`src/rtl/add32_pipe_pkg.sv`:
```
// Shared constants for the two-stage 32-bit add/subtract pipe.
// Saturation constants are used when ADD32_PIPE_SAT_EN is defined.
package add_pkg;

    localparam int          ADD_W    = 32;
    localparam int          ADD_HALF = 16;
    localparam logic [31:0] SAT_POS  = 32'h7FFF_FFFF;
    localparam logic [31:0] SAT_NEG  = 32'h8000_0000;

endpackage

```
`src/rtl/add32_pipe_if.sv`:
```
// Operand/result stream bundle for add32_pipe.
// The master drives operands and consumes results; the slave is the adder pipe.
interface add32_pipe_if
    import add_pkg::*;
#(
    parameter int WIDTH = ADD_W
);

    logic             in_valid;
    logic             in_ready;
    logic [WIDTH-1:0] in_x;
    logic [WIDTH-1:0] in_y;
    logic             in_sub;
    logic             out_valid;
    logic             out_ready;
    logic [WIDTH-1:0] out_sum;
    logic             out_cout;
    logic             out_ovf;
    logic             out_zero;

    modport master (
        output in_valid, in_x, in_y, in_sub, out_ready,
        input  in_ready, out_valid, out_sum, out_cout, out_ovf, out_zero
    );

    modport slave (
        input  in_valid, in_x, in_y, in_sub, out_ready,
        output in_ready, out_valid, out_sum, out_cout, out_ovf, out_zero
    );

endinterface

```
`src/rtl/add32_pipe_sixteen_adder.sv`:
```
// Purely combinational W-bit ripple slice with carry in and carry out.
// Both pipeline stages of add32_pipe use this slice.
module SixteenAdder #(
    parameter int W = 16
) (
    input  logic [W-1:0] a,
    input  logic [W-1:0] b,
    input  logic         cin,
    output logic [W-1:0] sum,
    output logic         cout
);

    assign {cout, sum} = {1'b0, a} + {1'b0, b} + {{W{1'b0}}, cin};

endmodule

```
`src/rtl/add32_pipe.sv`:
```
// Two-stage pipelined 32-bit add/subtract with valid/ready on both sides.
// Define ADD32_PIPE_SAT_EN for signed saturation of the result in stage 2.
module add32_pipe
    import add_pkg::*;
#(
    parameter int WIDTH = ADD_W,
    parameter int HALF  = ADD_HALF
) (
    input  logic       clk,
    input  logic       rst,
    add32_pipe_if.slave bus
);

    logic [WIDTH-1:0] y_eff_s;
    logic [HALF-1:0]  lo_sum_s;
    logic             c16_s;
    logic [HALF-1:0]  hi_sum_s;
    logic             cout_s;
    logic [WIDTH-1:0] res_sum_s;
    logic             ovf_s;
    logic             zero_s;
    logic             s2_ready_s;
    logic             in_ready_s;
    logic             in_fire_s;

    logic             s1_valid_r;
    logic [HALF-1:0]  s1_lo_r;
    logic             s1_c16_r;
    logic [HALF-1:0]  s1_x_hi_r;
    logic [HALF-1:0]  s1_y_hi_r;
    logic             s1_lo_zero_r;

    logic             out_valid_r;
    logic [WIDTH-1:0] out_sum_r;
    logic             out_cout_r;
    logic             out_ovf_r;
    logic             out_zero_r;

    // Handshake: each stage may load when it is empty or its content leaves this cycle.
    assign s2_ready_s = ~out_valid_r | bus.out_ready;
    assign in_ready_s = ~s1_valid_r | s2_ready_s;
    assign in_fire_s  = bus.in_valid & in_ready_s;

    // Subtraction is X + ~Y + 1; the +1 enters as carry-in of the low slice.
    always_comb begin
        y_eff_s = bus.in_y;
        if (bus.in_sub) begin
            y_eff_s = ~bus.in_y;
        end else begin
            y_eff_s = bus.in_y;
        end
    end

    SixteenAdder #(.W(HALF)) u_lo_add (
        .a    (bus.in_x[HALF-1:0]),
        .b    (y_eff_s[HALF-1:0]),
        .cin  (bus.in_sub),
        .sum  (lo_sum_s),
        .cout (c16_s)
    );

    // Stage 1 register: low-half result, inter-slice carry and the high operand halves.
    always_ff @(posedge clk) begin
        if (rst) begin
            s1_valid_r   <= 1'b0;
            s1_lo_r      <= {HALF{1'b0}};
            s1_c16_r     <= 1'b0;
            s1_x_hi_r    <= {HALF{1'b0}};
            s1_y_hi_r    <= {HALF{1'b0}};
            s1_lo_zero_r <= 1'b0;
        end else if (in_ready_s) begin
            s1_valid_r <= bus.in_valid;
            if (in_fire_s) begin
                s1_lo_r      <= lo_sum_s;
                s1_c16_r     <= c16_s;
                s1_x_hi_r    <= bus.in_x[WIDTH-1:HALF];
                s1_y_hi_r    <= y_eff_s[WIDTH-1:HALF];
                s1_lo_zero_r <= (lo_sum_s == {HALF{1'b0}});
            end
        end
    end

    SixteenAdder #(.W(HALF)) u_hi_add (
        .a    (s1_x_hi_r),
        .b    (s1_y_hi_r),
        .cin  (s1_c16_r),
        .sum  (hi_sum_s),
        .cout (cout_s)
    );

    // Stage 2 result and flags; the sign bits of x and y' live in the high-half registers.
    always_comb begin
        res_sum_s = {hi_sum_s, s1_lo_r};
        ovf_s     = (s1_x_hi_r[HALF-1] == s1_y_hi_r[HALF-1]) &&
                    (hi_sum_s[HALF-1] != s1_x_hi_r[HALF-1]);
        zero_s    = s1_lo_zero_r && (hi_sum_s == {HALF{1'b0}});
`ifdef ADD32_PIPE_SAT_EN
        if (ovf_s) begin
            if (s1_x_hi_r[HALF-1]) begin
                res_sum_s = SAT_NEG;
            end else begin
                res_sum_s = SAT_POS;
            end
            zero_s = (res_sum_s == {WIDTH{1'b0}});
        end else begin
            zero_s = s1_lo_zero_r && (hi_sum_s == {HALF{1'b0}});
        end
`endif
    end

    // Output register: holds its beat while the consumer stalls.
    always_ff @(posedge clk) begin
        if (rst) begin
            out_valid_r <= 1'b0;
            out_sum_r   <= {WIDTH{1'b0}};
            out_cout_r  <= 1'b0;
            out_ovf_r   <= 1'b0;
            out_zero_r  <= 1'b0;
        end else if (s2_ready_s) begin
            out_valid_r <= s1_valid_r;
            if (s1_valid_r) begin
                out_sum_r  <= res_sum_s;
                out_cout_r <= cout_s;
                out_ovf_r  <= ovf_s;
                out_zero_r <= zero_s;
            end
        end
    end

    assign bus.in_ready  = in_ready_s;
    assign bus.out_valid = out_valid_r;
    assign bus.out_sum   = out_sum_r;
    assign bus.out_cout  = out_cout_r;
    assign bus.out_ovf   = out_ovf_r;
    assign bus.out_zero  = out_zero_r;

endmodule

```
`src/flat_wrapper.sv`:
```
// flat-port wrapper written by rule: the top's interface ports become plain ports
module add32_pipe_flat import add_pkg::*;
#(
    parameter int WIDTH = ADD_W,
    parameter int HALF  = ADD_HALF
)
  (clk, rst, bus_in_valid, bus_in_x, bus_in_y, bus_in_sub, bus_out_ready, bus_in_ready, bus_out_valid, bus_out_sum, bus_out_cout, bus_out_ovf, bus_out_zero);
  add32_pipe_if #(.WIDTH(WIDTH)) bus_i ();
  input  logic clk;
  input  logic rst;
  input wire logic [$bits(bus_i.in_valid)-1:0] bus_in_valid;
  input wire logic [$bits(bus_i.in_x)-1:0] bus_in_x;
  input wire logic [$bits(bus_i.in_y)-1:0] bus_in_y;
  input wire logic [$bits(bus_i.in_sub)-1:0] bus_in_sub;
  input wire logic [$bits(bus_i.out_ready)-1:0] bus_out_ready;
  output wire logic [$bits(bus_i.in_ready)-1:0] bus_in_ready;
  output wire logic [$bits(bus_i.out_valid)-1:0] bus_out_valid;
  output wire logic [$bits(bus_i.out_sum)-1:0] bus_out_sum;
  output wire logic [$bits(bus_i.out_cout)-1:0] bus_out_cout;
  output wire logic [$bits(bus_i.out_ovf)-1:0] bus_out_ovf;
  output wire logic [$bits(bus_i.out_zero)-1:0] bus_out_zero;
  assign bus_i.in_valid = bus_in_valid;
  assign bus_i.in_x = bus_in_x;
  assign bus_i.in_y = bus_in_y;
  assign bus_i.in_sub = bus_in_sub;
  assign bus_i.out_ready = bus_out_ready;
  assign bus_in_ready = bus_i.in_ready;
  assign bus_out_valid = bus_i.out_valid;
  assign bus_out_sum = bus_i.out_sum;
  assign bus_out_cout = bus_i.out_cout;
  assign bus_out_ovf = bus_i.out_ovf;
  assign bus_out_zero = bus_i.out_zero;
  add32_pipe #(.WIDTH(WIDTH), .HALF(HALF)) u_core (.clk(clk), .rst(rst), .bus(bus_i));
endmodule
```
`config.mk`:
```
export PLATFORM = asap7
export DESIGN_NAME = add32_pipe_flat
export DESIGN_NICKNAME = d
export VERILOG_FILES = /design/src/rtl/add32_pipe_pkg.sv /design/src/rtl/add32_pipe_if.sv /design/src/rtl/add32_pipe_sixteen_adder.sv /design/src/rtl/add32_pipe.sv /design/src/flat_wrapper.sv
export SDC_FILE = /design/constraint.sdc
export NUM_CORES = 1
export LEC_CHECK = 0
export ABC_CLOCK_PERIOD_IN_PS = 395
export BUFFER_PORTS_ARGS = -buffer_cell BUFx2_ASAP7_75t_R
export CAP_MARGIN = 10
export CORE_MARGIN = 1.5
export CORE_UTILIZATION = 35
export CORNER = BC
export CTS_CLUSTER_SIZE = 28
export DETAILED_ROUTE_END_ITERATION = 16
export PLACE_DENSITY = 0.61
export SLEW_MARGIN = 25
export SYNTH_ARGS = -nofsm -noshare
export SYNTH_HDL_FRONTEND = slang
export SYNTH_SLANG_ARGS = --single-unit
export TNS_END_PERCENT = 1
```
`constraint.sdc`:
```
# times in ps, capacitances in fF
create_clock -name clk -period 395 [get_ports clk]
set_clock_uncertainty 15 [all_clocks]
set_input_delay 19.75 -clock clk [delete_from_list [all_inputs] [get_ports clk]]
set_output_delay 19.75 -clock clk [all_outputs]
set_load 1 [all_outputs]
```
==> results of run 1 <==
==> per-stage QoR <==
stage	utilization, %	worst slack, ps	std cells	total power, mW
2_1_floorplan	-	6.02	672	0.678
3_3_place_gp	39.3	52.6	856	0.730
5_1_grt	42.4	41.4	947	1.01
4_1_cts	42.4	51.7	946	0.980
6_report	42.4	52.8	947	0.977
3_5_place_dp	39.3	50.2	856	0.731
==> what timing repair did <==
| action | in CTS | in global routing |
|---|---|---|
| setup buffers | 0 | 0 |
| setup endpoints to repair | 0 | 0 |
| hold endpoints to repair | 42 | 1 |
| hold buffers | 74 | 1 |
==> cell type report <==
class,count,share of cell area [%]
Sequential cell,87,24.8
Clock buffer,11,1.55
Tap cell,114,3.25
Clock inverter,5,0.428
Multi-Input combinational cell,472,53.5
Inverter,73,3.14
Timing Repair Buffer,185,13.3
==> worst max-delay path by stage <==
stage,startpoint,endpoint,slack [ps],depth (start not counted)
2_1_floorplan,bus_in_sub,u_core.s1_lo_zero_r,6,15
3_3_place_gp,u_core.s1_x_hi_r[0],u_core.bus.out_zero,53,14
3_5_place_dp,u_core.s1_x_hi_r[0],u_core.bus.out_zero,50,14
4_1_cts,u_core.s1_x_hi_r[0],u_core.bus.out_zero,52,14
5_1_grt,u_core.s1_x_hi_r[0],u_core.bus.out_zero,41,14
6_report,u_core.s1_x_hi_r[0],u_core.bus.out_zero,53,14
==> kinds of logic (layout without fill, tap and decap cells) <==
| family | after synthesis | count (layout) |
|---|---|---|
| buffers and inverters | 113 | 274 |
| AO/OA/AOI/OAI | 183 | 183 |
| XOR/XNOR | 87 | 87 |
| adder cells (fa/ha/maj) | 27 | 27 |
| flip-flops | 87 | 87 |
| AND/OR/NAND/NOR | 175 | 175 |
==> layout by cell type, fill, tap and decap left out, types with 5 or more instances in the layout <==
master	synthesis	final
AND2x2_ASAP7_75t_R	24	24
AND3x1_ASAP7_75t_R	5	5
AO21x1_ASAP7_75t_R	35	35
AO221x1_ASAP7_75t_R	11	11
AOI21x1_ASAP7_75t_R	5	5
BUFx2_ASAP7_75t_R	34	180
BUFx4_ASAP7_75t_R	0	9
DFFHQNx1_ASAP7_75t_R	87	87
INVx1_ASAP7_75t_R	72	72
MAJx2_ASAP7_75t_R	24	24
NAND2x1_ASAP7_75t_R	92	91
NOR2x1_ASAP7_75t_R	8	8
OA211x2_ASAP7_75t_R	89	89
OA21x2_ASAP7_75t_R	18	18
OR2x2_ASAP7_75t_R	13	13
OR3x1_ASAP7_75t_R	18	18
OR4x1_ASAP7_75t_R	5	5
XNOR2x2_ASAP7_75t_R	46	46
XOR2x2_ASAP7_75t_R	39	39
==> where the power goes <==
part           internal (mW)  switching [mW]  leakage, nW
registers              0.365          0.0260         14.0
logic                  0.199           0.144         52.0
clock network          0.114           0.129         1.70
==> metal layers <==
metal / GRT usage, % / part of all wire [%] / up-vias
M6: 0 / 0 / 0
M1: - / - / 2609
M2: 14.4 / 45 / 3342
M3: 11.0 / 44 / 254
M4: 1.44 / 6.7 / 62
M7: 0 / 0 / -
M5: 1.93 / 4.0 / 0
==> sequential cells by signal, summed over array words and instances (netlist names), 16 cells and up <==
name / flops
u_core.s1_y_hi_r: 16
u_core.s1_lo_r: 16
u_core.bus.out_sum: 32
u_core.s1_x_hi_r: 16
==> critical path: stages (launching register included) <==
cell and delay (ps):
DFFHQNx1_ASAP7_75t_R 37, INVx1_ASAP7_75t_R 14, FAx1_ASAP7_75t_R 21, INVx1_ASAP7_75t_R 14, FAx1_ASAP7_75t_R 21, MAJx2_ASAP7_75t_R 25, MAJx2_ASAP7_75t_R 22, OA211x2_ASAP7_75t_R 26
OA21x2_ASAP7_75t_R 19, MAJx2_ASAP7_75t_R 22, MAJx2_ASAP7_75t_R 22, MAJx2_ASAP7_75t_R 21, XNOR2x1_ASAP7_75t_R 12, AND5x1_ASAP7_75t_R 27, AO21x1_ASAP7_75t_R 14
==> out/qor.json, run 1 <==
{
  "floorplan.initialDensity_pct": 35.8,
  "gp_congestion": 0.532,
  "period_share_pct": 86.6,
  "synthesis.area_um2": 86.4,
  "total_congestion_overflow_after_global_routing": 0,
  "floorplan.die_area_um2": 350,
  "min_delay_worst_endpoint": "u_core.bus.out_zero",
  "post_cts.resized_instances": 0,
  "wirelength_m2_um": 773,
  "status": "complete, no violations",
  "cts_tree": "done",
  "first_pass_iters": 4,
  "cap_viol_max_count": 0,
  "ir_worst_vdd_mv": 3.17,
  "first_pass_grt_wire_length_um": 2740,
  "die_h_um": 18.7,
  "synth-seq-area-share_pct": 29.4,
  "synth_top_area_share_pct": 29.4,
  "cts-root-to-sink-buffers": 2,
  "row_count": 57,
  "area_of_combinational_cells_with_multiple_inputs_um2": 54.7,
  "timing.fmax_mhz": 2920,
  "m4RoutedLength_um": 115,
  "cts.htree.levels": 3,
  "setup_repair_after_global_routing_missed_its_margin": "no",
  "synth_comb_area_leader": "compound AO/OA/AOI/OAI gates",
  "min_path_type": "input pin to register",
  "crit_required_ps": 422,
  "worst-r2r-cell-count": 14,
  "grt_use_total_pct": 5.90,
  "max_slew_margin_pct": 45.0,
  "ys_top_cells_by_count": "92 x NAND2x1_ASAP7_75t_R, 89 x OA211x2_ASAP7_75t_R, 87 x DFFHQNx1_ASAP7_75t_R, 72 x INVx1_ASAP7_75t_R, 46 x XNOR2x2_ASAP7_75t_R",
  "fillCellCount": 1231,
  "area_growth_pct": 18.3,
  "grt_start_max_net_pins": 94,
  "first_global_vias": 5865,
  "antenna_left": 0,
  "synthesis.yosys.warnings": 1,
  "synthAdderAreaFrac_pct": 4.35,
  "port-buffer-count": 105,
  "p_per_area_nw_per_um2": 9550,
  "top_count_cell_post_synth": "NAND2x1_ASAP7_75t_R",
  "post-synth-top-area-cell": "DFFHQNx1_ASAP7_75t_R",
  "critical_path_arrival_ps": 369,
  "wl_per_cell_um": 1.82,
  "cts_made_buffers": 9,
  "antenna-diode-count": 0,
  "routed-via-count": 6267,
  "final_net_count": 900,
  "dpl.hpwl_um": 1290,
  "ys.flop_type": "DFFHQNx1_ASAP7_75t_R",
  "hold_violations": 0,
  "power.leakage_nw": 67.7,
  "synthXorXnorAreaFrac_pct": 16.2,
  "whs_ps": 0.0612,
  "proportion_of_layout_cells_with_a_drive_suffix_above_1_pct": 55.6,
  "synth_compound_gate_area_share_pct": 24.4,
  "syn_inst": 672,
  "worstPathMaxFanout": 3,
  "final_setup_violating_endpoints": 0,
  "design_area_um2": 102,
  "yosysUniqueCellTypes": 41,
  "synthTopCellsByArea": "DFFHQNx1_ASAP7_75t_R 29%, OA211x2_ASAP7_75t_R 12%, NAND2x1_ASAP7_75t_R 9.3%, XNOR2x2_ASAP7_75t_R 8.5%, XOR2x2_ASAP7_75t_R 7.2%",
  "clkSlewWorstSetupHoldPaths_ps": 23,
  "io-pin-count": 106,
  "critical_path_end_type": "register",
  "place_area_um2": 94.7,
  "root_buffer": "BUFx4_ASAP7_75t_R",
  "drc_violations_left": 0,
  "worst_r2r_endpoint": "u_core.bus.out_zero",
  "layout.area.seq_um2": 25.4,
  "hold_path.startpoint": "rst",
  "vias_per_cell": 6.62,
  "timing.critical_path.from_type": "register",
  "final_max_slew_viol_count": 0,
  "drt_wl_total_um": 1730,
  "synthArstFlopShare_pct": 0,
  "critical_path_class": "register to register",
  "hold_crit_depth": 5,
  "die_w_um": 18.7,
  "syn_avg_cell_area_um2": 0.129,
  "synthSimpleGateAreaFrac_pct": 18.3,
  "timing_worst_slew_pin_value_ps": 176,
  "clock_latency_ps": 50,
  "cts.sink_count": 87,
  "core_area_um2": 241,
  "r2r-start": "u_core.s1_x_hi_r[0]",
  "setup-tns-final_ps": 0,
  "yosys_register_bits": 87,
  "wl_m3_um": 767,
  "drt_iter0_drc": 161,
  "syn-num-nets": 744,
  "worst-r2r-setup-slack_ps": 53,
  "post-route-min-period_ps": 342
}
Power figures use the tool's default switching activity.
==> run 2: changes to the inputs <==
Settings changed: ABC_AREA set to 1.
==> run 2 against run 1 <==
Maximum frequency is 19% higher. Global-route usage hardly changed. Critical path depth is 1 lower. Power is 9.4% higher. Final area is 3.5% higher. Non-clock buffer count is 6 higher. Count of clock-buffer cells in the layout is 3 higher. Worst setup slack better by 55 ps. Critical endpoint unchanged. Utilization is 0.28 points higher.
==> out/qor.json, run 2 <==
{
  "antenna_left": 0,
  "cp_slowest_stage_delay_ps": 43,
  "ys.flop_type": "DFFHQNx1_ASAP7_75t_R",
  "whs_ps": 1.81,
  "layout.area.seq_um2": 25.4,
  "io-pin-count": 106,
  "root_buffer": "BUFx4_ASAP7_75t_R",
  "period_share_pct": 72.6,
  "yosysUniqueCellTypes": 32,
  "grt_start_max_net_pins": 44,
  "routed-via-count": 6191,
  "final_setup_violating_endpoints": 0,
  "ir_worst_vdd_mv": 3.92,
  "timing.fmax_mhz": 3490,
  "syn_inst": 722,
  "cts.htree.levels": 3,
  "first_pass_grt_wire_length_um": 2790,
  "vias_per_cell": 6.10,
  "drt_iter0_drc": 64,
  "dpl.hpwl_um": 1410,
  "first_global_vias": 5732,
  "cap_viol_max_count": 0,
  "proportion_of_layout_cells_with_a_drive_suffix_above_1_pct": 42.6,
  "largest_register_ff_count": 32,
  "die_h_um": 18.9,
  "cts.sink_count": 87,
  "power.leakage_nw": 66.5,
  "die_w_um": 18.9,
  "gp_congestion": 0.529,
  "syn_avg_cell_area_um2": 0.122,
  "max_slew_margin_pct": 60.2,
  "timing_worst_slew_pin_value_ps": 127,
  "status": "complete, no violations",
  "top_count_cell_post_synth": "INVx1_ASAP7_75t_R",
  "critical_path_arrival_ps": 308,
  "post-route-min-period_ps": 287,
  "synth-seq-area-share_pct": 28.8,
  "critPathMostFrequentCell": "INVx1_ASAP7_75t_R",
  "final_net_count": 966,
  "post_cts.resized_instances": 0,
  "clock_latency_ps": 50,
  "timing.critical_path.slowest_stage_cell": "DFFHQNx1_ASAP7_75t_R",
  "synthesis.area_um2": 88.0,
  "crit_required_ps": 416,
  "critical_path_end_type": "register",
  "worstPathMaxFanout": 3,
  "min_path_type": "input pin to register",
  "row_count": 58,
  "core_area_um2": 248,
  "grt_use_total_pct": 5.89,
  "final_common_cell": "BUFx2_ASAP7_75t_R",
  "crit_path_cell_trace": "INVx1, FAx1, INVx1, FAx1, INVx1, AND2x2, AO21x1, AO21x1, AOI21x1, XOR2x2, AOI211x1, NAND3x1, AOI21x1",
  "yosys_register_bits": 87,
  "floorplan.die_area_um2": 356,
  "setup_repair_after_global_routing_missed_its_margin": "no",
  "critical_path.n_buffers_inverters": 3,
  "fillCellCount": 1327,
  "drt_wl_total_um": 1740,
  "most-common-layout-cells": "185 x BUFx2_ASAP7_75t_R, 110 x INVx1_ASAP7_75t_R, 92 x NAND2x1_ASAP7_75t_R, 87 x DFFHQNx1_ASAP7_75t_R, 54 x AOI21x1_ASAP7_75t_R",
  "synth_top_area_share_pct": 28.8,
  "antenna-diode-count": 0,
  "area_of_combinational_cells_with_multiple_inputs_um2": 55.1,
  "first_pass_iters": 3,
  "synthesis.yosys.warnings": 1,
  "drc_violations_left": 0,
  "clkSlewWorstSetupHoldPaths_ps": 21,
  "setup-tns-final_ps": 0,
  "cts_tree": "done",
  "synthTopCellsByArea": "DFFHQNx1_ASAP7_75t_R 29%, NAND2x1_ASAP7_75t_R 9.1%, XOR2x2_ASAP7_75t_R 8.2%, AOI21x1_ASAP7_75t_R 7.2%, INVx1_ASAP7_75t_R 5.5%",
  "cts-root-to-sink-buffers": 2,
  "port-buffer-count": 105,
  "cts_hold_buf": 74,
  "layout.core_utilization_pct": 42.7,
  "post-synth-top-area-cell": "DFFHQNx1_ASAP7_75t_R",
  "timing.critical_path.from_type": "register",
  "final_max_slew_viol_count": 0,
  "post_cts_setup_buffer_count": 0,
  "worst_path_dominant_cell_family": "compound AO/OA/AOI/OAI gates",
  "ys_top_cells_by_count": "111 x INVx1_ASAP7_75t_R, 92 x NAND2x1_ASAP7_75t_R, 87 x DFFHQNx1_ASAP7_75t_R, 54 x AOI21x1_ASAP7_75t_R, 53 x AO21x1_ASAP7_75t_R",
  "wl_per_cell_um": 1.72,
  "cts_made_buffers": 9,
  "synthArstFlopShare_pct": 0,
  "hold_violations": 0,
  "syn-num-nets": 794,
  "critical_path_class": "register to register",
  "area_growth_pct": 20.2,
  "floorplan.initialDensity_pct": 35.5,
  "p_per_area_nw_per_um2": 10100,
  "total_congestion_overflow_after_global_routing": 0
}
[run 2: cell types whose count changed after synthesis, sizes merged, moves of 20 or more]
cell	before	now
AOI21	5	54
INV	73	112
MAJ	24	1
NOR2	8	52
OA21	18	44
OA211	89	35
OAI21	4	35
XNOR2	48	28
[run 2: cell type report]
cell class	count	share of cell area [%]
Multi-Input combinational cell	493	52.1
Clock buffer	14	2.36
Clock inverter	2	0.400
Timing Repair Buffer	191	13.3
Inverter	112	4.66
Tap cell	116	3.20
Sequential cell	87	24.0
[run 2: worst register-to-register path, stage by stage, from the launching register on]
cell	delay, ps
DFFHQNx1_ASAP7_75t_R	43
INVx1_ASAP7_75t_R	11
FAx1_ASAP7_75t_R	19
INVx1_ASAP7_75t_R	17
FAx1_ASAP7_75t_R	29
INVx1_ASAP7_75t_R	13
AND2x2_ASAP7_75t_R	16
AO21x1_ASAP7_75t_R	18
AO21x1_ASAP7_75t_R	22
AOI21x1_ASAP7_75t_R	14
XOR2x2_ASAP7_75t_R	24
AOI211x1_ASAP7_75t_R	14
NAND3x1_ASAP7_75t_R	10
AOI21x1_ASAP7_75t_R	10
[run 2: worst paths after layout]
kind,from,end,slack [ps],cells past startpoint
setup / recovery,u_core.s1_c16_r,u_core.bus.out_zero,108,13
hold reg to reg,u_core.s1_lo_r[1],u_core.s1_lo_r[1],21,1
setup reg to reg,u_core.s1_c16_r,u_core.bus.out_zero,108,13
hold / removal,bus_in_y[25],u_core.s1_y_hi_r[9],2,4
[run 2: power by group]
group          internal, mW  switching (mW)
registers             0.365          0.0215
logic                 0.184           0.194
clock network         0.177           0.126
total                 0.726           0.342
[run 2: cell families after synthesis]
group                      count (synthesis)  synth area share (%)
xor gates and xnor gates                  80                  14.7
DFF                                       87                  28.8
buffers and inverters                    142                  8.58
AOI/OAI and AO/OA                        225                  27.6
adders and majority gates                  4                 0.845
and+or+nand+nor                          184                  19.4
[run 2: stage by stage]
step / instances / area (um2) / setup WS (ps) / power [mW]
after floorplan: 722 / 88.0 / 123 / 0.706
final: 1015 / 106 / 108 / 1.07
after global placement: 919 / 97.0 / 90.8 / 0.761
after detailed placement: 919 / 97.0 / 86.9 / 0.762
after global routing: 1015 / 106 / 95.9 / 1.10
after CTS: 1009 / 105 / 107 / 1.07
[run 2: layer usage]
| metal | share of wire [%] | GRT usage (%) | vias to the layer above | routed length (um) |
|---|---|---|---|---|
| M1 | - | - | 2636 | - |
| M2 | 48 | 15.0 | 3268 | 839 |
| M3 | 42 | 10.3 | 226 | 728 |
| M4 | 6.3 | 1.73 | 61 | 109 |
| M5 | 3.6 | 1.88 | 0 | 63 |
| M6 | 0 | 0 | 0 | 0 |
| M7 | 0 | 0 | - | 0 |
==> run 3: changes to the inputs <==
Settings changed: ABC_AREA 1 to 0, ABC_CLOCK_PERIOD_IN_PS 395 to 280, PLACE_DENSITY 0.61 to 0.59.
Clock period 395 ps to 280 ps, I/O delays scaled along.
==> run 3 against run 2 <==
The run now ends with negative setup slack unresolved. Power is 32% higher. Via count rose by 6.5%. Critical endpoint unchanged. Worst hold slack better by 0.15 ps. Highest routed layer unchanged. Global-route usage rose by 0.35 points. Flip-flop and latch count is the same. Maximum frequency decreased by 13%. Register-to-register slack got worse by 160 ps.
==> out/qor.json, run 3 (synthesis gave the netlist of run 1 again) <==
{
  "fillCellCount": 1219,
  "fin_total_pwr_mw": 1.41,
  "drt_iter0_drc": 142,
  "critical_path_end_type": "register",
  "final.setup.worst_slack_ps": -48.8,
  "timing.fmax_mhz": 3040,
  "cts.sink_count": 87,
  "cap_viol_max_count": 0,
  "critical_path_class": "register to register",
  "total_switching_power_uw": 444,
  "total_congestion_overflow_after_global_routing": 0,
  "max_slew_margin_pct": 57.0,
  "critPathMostFrequentCell": "MAJx2_ASAP7_75t_R",
  "timing_worst_slew_pin_value_ps": 138,
  "final_setup_violating_endpoints": 7,
  "drc_violations_left": 0,
  "grt_start_max_net_pins": 94,
  "clkSlewWorstSetupHoldPaths_ps": 22,
  "seqPwrFrac_pct": 39.0,
  "cp_slowest_stage_delay_ps": 40,
  "crit_required_ps": 307,
  "die_w_um": 18.7,
  "cts.htree.levels": 3,
  "grt_use_total_pct": 6.24,
  "antenna-diode-count": 0,
  "setup_repair_after_global_routing_missed_its_margin": "yes",
  "cts_made_buffers": 9,
  "wirelength_m2_um": 804,
  "timing.critical_path.slowest_stage_cell": "DFFHQNx1_ASAP7_75t_R",
  "first_pass_grt_wire_length_um": 2910,
  "whs_ps": 1.95,
  "wl_m3_um": 819,
  "largest_register_ff_count": 32,
  "post-route-min-period_ps": 329,
  "dpl.hpwl_um": 1370,
  "status": "finished, violations left",
  "io-pin-count": 106,
  "root_buffer": "BUFx4_ASAP7_75t_R",
  "most-common-layout-cells": "195 x BUFx2_ASAP7_75t_R, 91 x NAND2x1_ASAP7_75t_R, 89 x OA211x2_ASAP7_75t_R, 87 x DFFHQNx1_ASAP7_75t_R, 78 x BUFx3_ASAP7_75t_R",
  "timing.critical_path.from_type": "register",
  "routed-via-count": 6594,
  "layout.core_utilization_pct": 45.9,
  "first_global_vias": 6347,
  "port-buffer-count": 105,
  "final_common_cell": "BUFx2_ASAP7_75t_R",
  "die_h_um": 18.7,
  "drt_wl_total_um": 1810,
  "hold_violations": 0,
  "p_per_area_nw_per_um2": 12700,
  "m4RoutedLength_um": 94,
  "final_net_count": 994,
  "area_growth_pct": 28.1,
  "first_pass_iters": 4,
  "final_max_slew_viol_count": 0,
  "power_switching_share_pct": 31.6,
  "clk_network_pwr_share_pct": 20.7,
  "power.leakage_nw": 75.2,
  "p_int_uw": 961,
  "core_area_um2": 241,
  "proportion_of_layout_cells_with_a_drive_suffix_above_1_pct": 60.3,
  "crit_path_cell_trace": "INVx2, FAx1, INVx1, FAx1, MAJx2, MAJx2, OA211x2, OA21x2, MAJx2, MAJx2, MAJx2, XNOR2x1, AND5x1, AO21x1",
  "critical_path.n_buffers_inverters": 2,
  "cts-root-to-sink-buffers": 2,
  "worst_path_dominant_cell_family": "adder cells",
  "antenna_left": 0,
  "share_comb_of_total_power_pct": 40.3,
  "floorplan.die_area_um2": 350,
  "row_count": 57,
  "cts_tree": "done",
  "clock_latency_ps": 50,
  "ir_worst_vdd_mv": 4.28,
  "setup-tns-final_ps": -217,
  "min_path_type": "input pin to register",
  "gp_congestion": 0.542,
  "violations": "negative setup slack",
  "worstPathMaxFanout": 3,
  "critical_path_arrival_ps": 356,
  "period_share_pct": 117,
  "wl_per_cell_um": 1.73,
  "floorplan.initialDensity_pct": 35.8,
  "vias_per_cell": 6.33
}
==> run 3: worst paths after layout <==
| check | start | end | cells after the start | slack (ps) |
|---|---|---|---|---|
| setup / recovery | u_core.s1_y_hi_r[0] | u_core.bus.out_zero | 14 | -49 |
| hold reg to reg | u_core.bus.out_ovf | u_core.bus.out_ovf | 1 | 28 |
| hold / removal | bus_in_y[0] | u_core.s1_lo_r[0] | 4 | 2 |
| setup reg to reg | u_core.s1_y_hi_r[0] | u_core.bus.out_zero | 14 | -49 |
==> run 3: per-layer routing <==
metal  global-route usage [%]  share of wire (%)
M7                          0                  0
M6                          0                  0
M5                       2.19                4.8
M4                       1.51                5.2
M3                       11.8                 45
M2                       15.0                 45
==> run 3: per-stage QoR <==
stage          std cells  cell area, um2  setup slack (ps)
6_report            1041             111             -48.8
5_1_grt             1041             111             -60.9
4_1_cts             1041             111             -49.6
3_5_place_dp         934             102             -60.7
3_3_place_gp         934             102             -59.9
2_1_floorplan        672            87.1             -57.5
==> run 3: power groups by stage <==
| stage | Sequential [mW] | Clock [mW] | Combinational [mW] |
|---|---|---|---|
| finish | 0.548 | 0.291 | 0.566 |
| global route | 0.550 | 0.308 | 0.593 |
| CTS | 0.548 | 0.296 | 0.569 |
| detailed placement | 0.565 | 0 | 0.539 |
| global placement | 0.565 | 0 | 0.537 |
| floorplan | 0.564 | 0 | 0.397 |
==> run 3: area by class of cell <==
type	count	area, um2	share of cell area (%)
Multi-Input combinational cell	472	54.7	49.4
Clock buffer	10	1.04	0.936
Clock inverter	6	1.05	0.949
Tap cell	114	3.32	3.01
Sequential cell	87	25.4	22.9
Inverter	73	3.24	2.93
Timing Repair Buffer	279	21.9	19.8
==> run 3: repair_timing <==
action / 4_1_cts / 5_1_grt
resized for setup: 1 / 1
pin swaps: 10 / 2
setup buffers: 1 / 0
endpoints found under the setup margin: 6 / 8
endpoints found under the hold margin: 43 / 0
hold buffers: 90 / 0
==> run 3: worst register-to-register path, delay by kind of cell, from the launching register on <==
kind	cells	stage delay, ps
buf+inv	2	24
compound gates	3	58
fa+ha+maj	7	148
xor+xnor	1	11
flops	1	40
simple gates	1	27
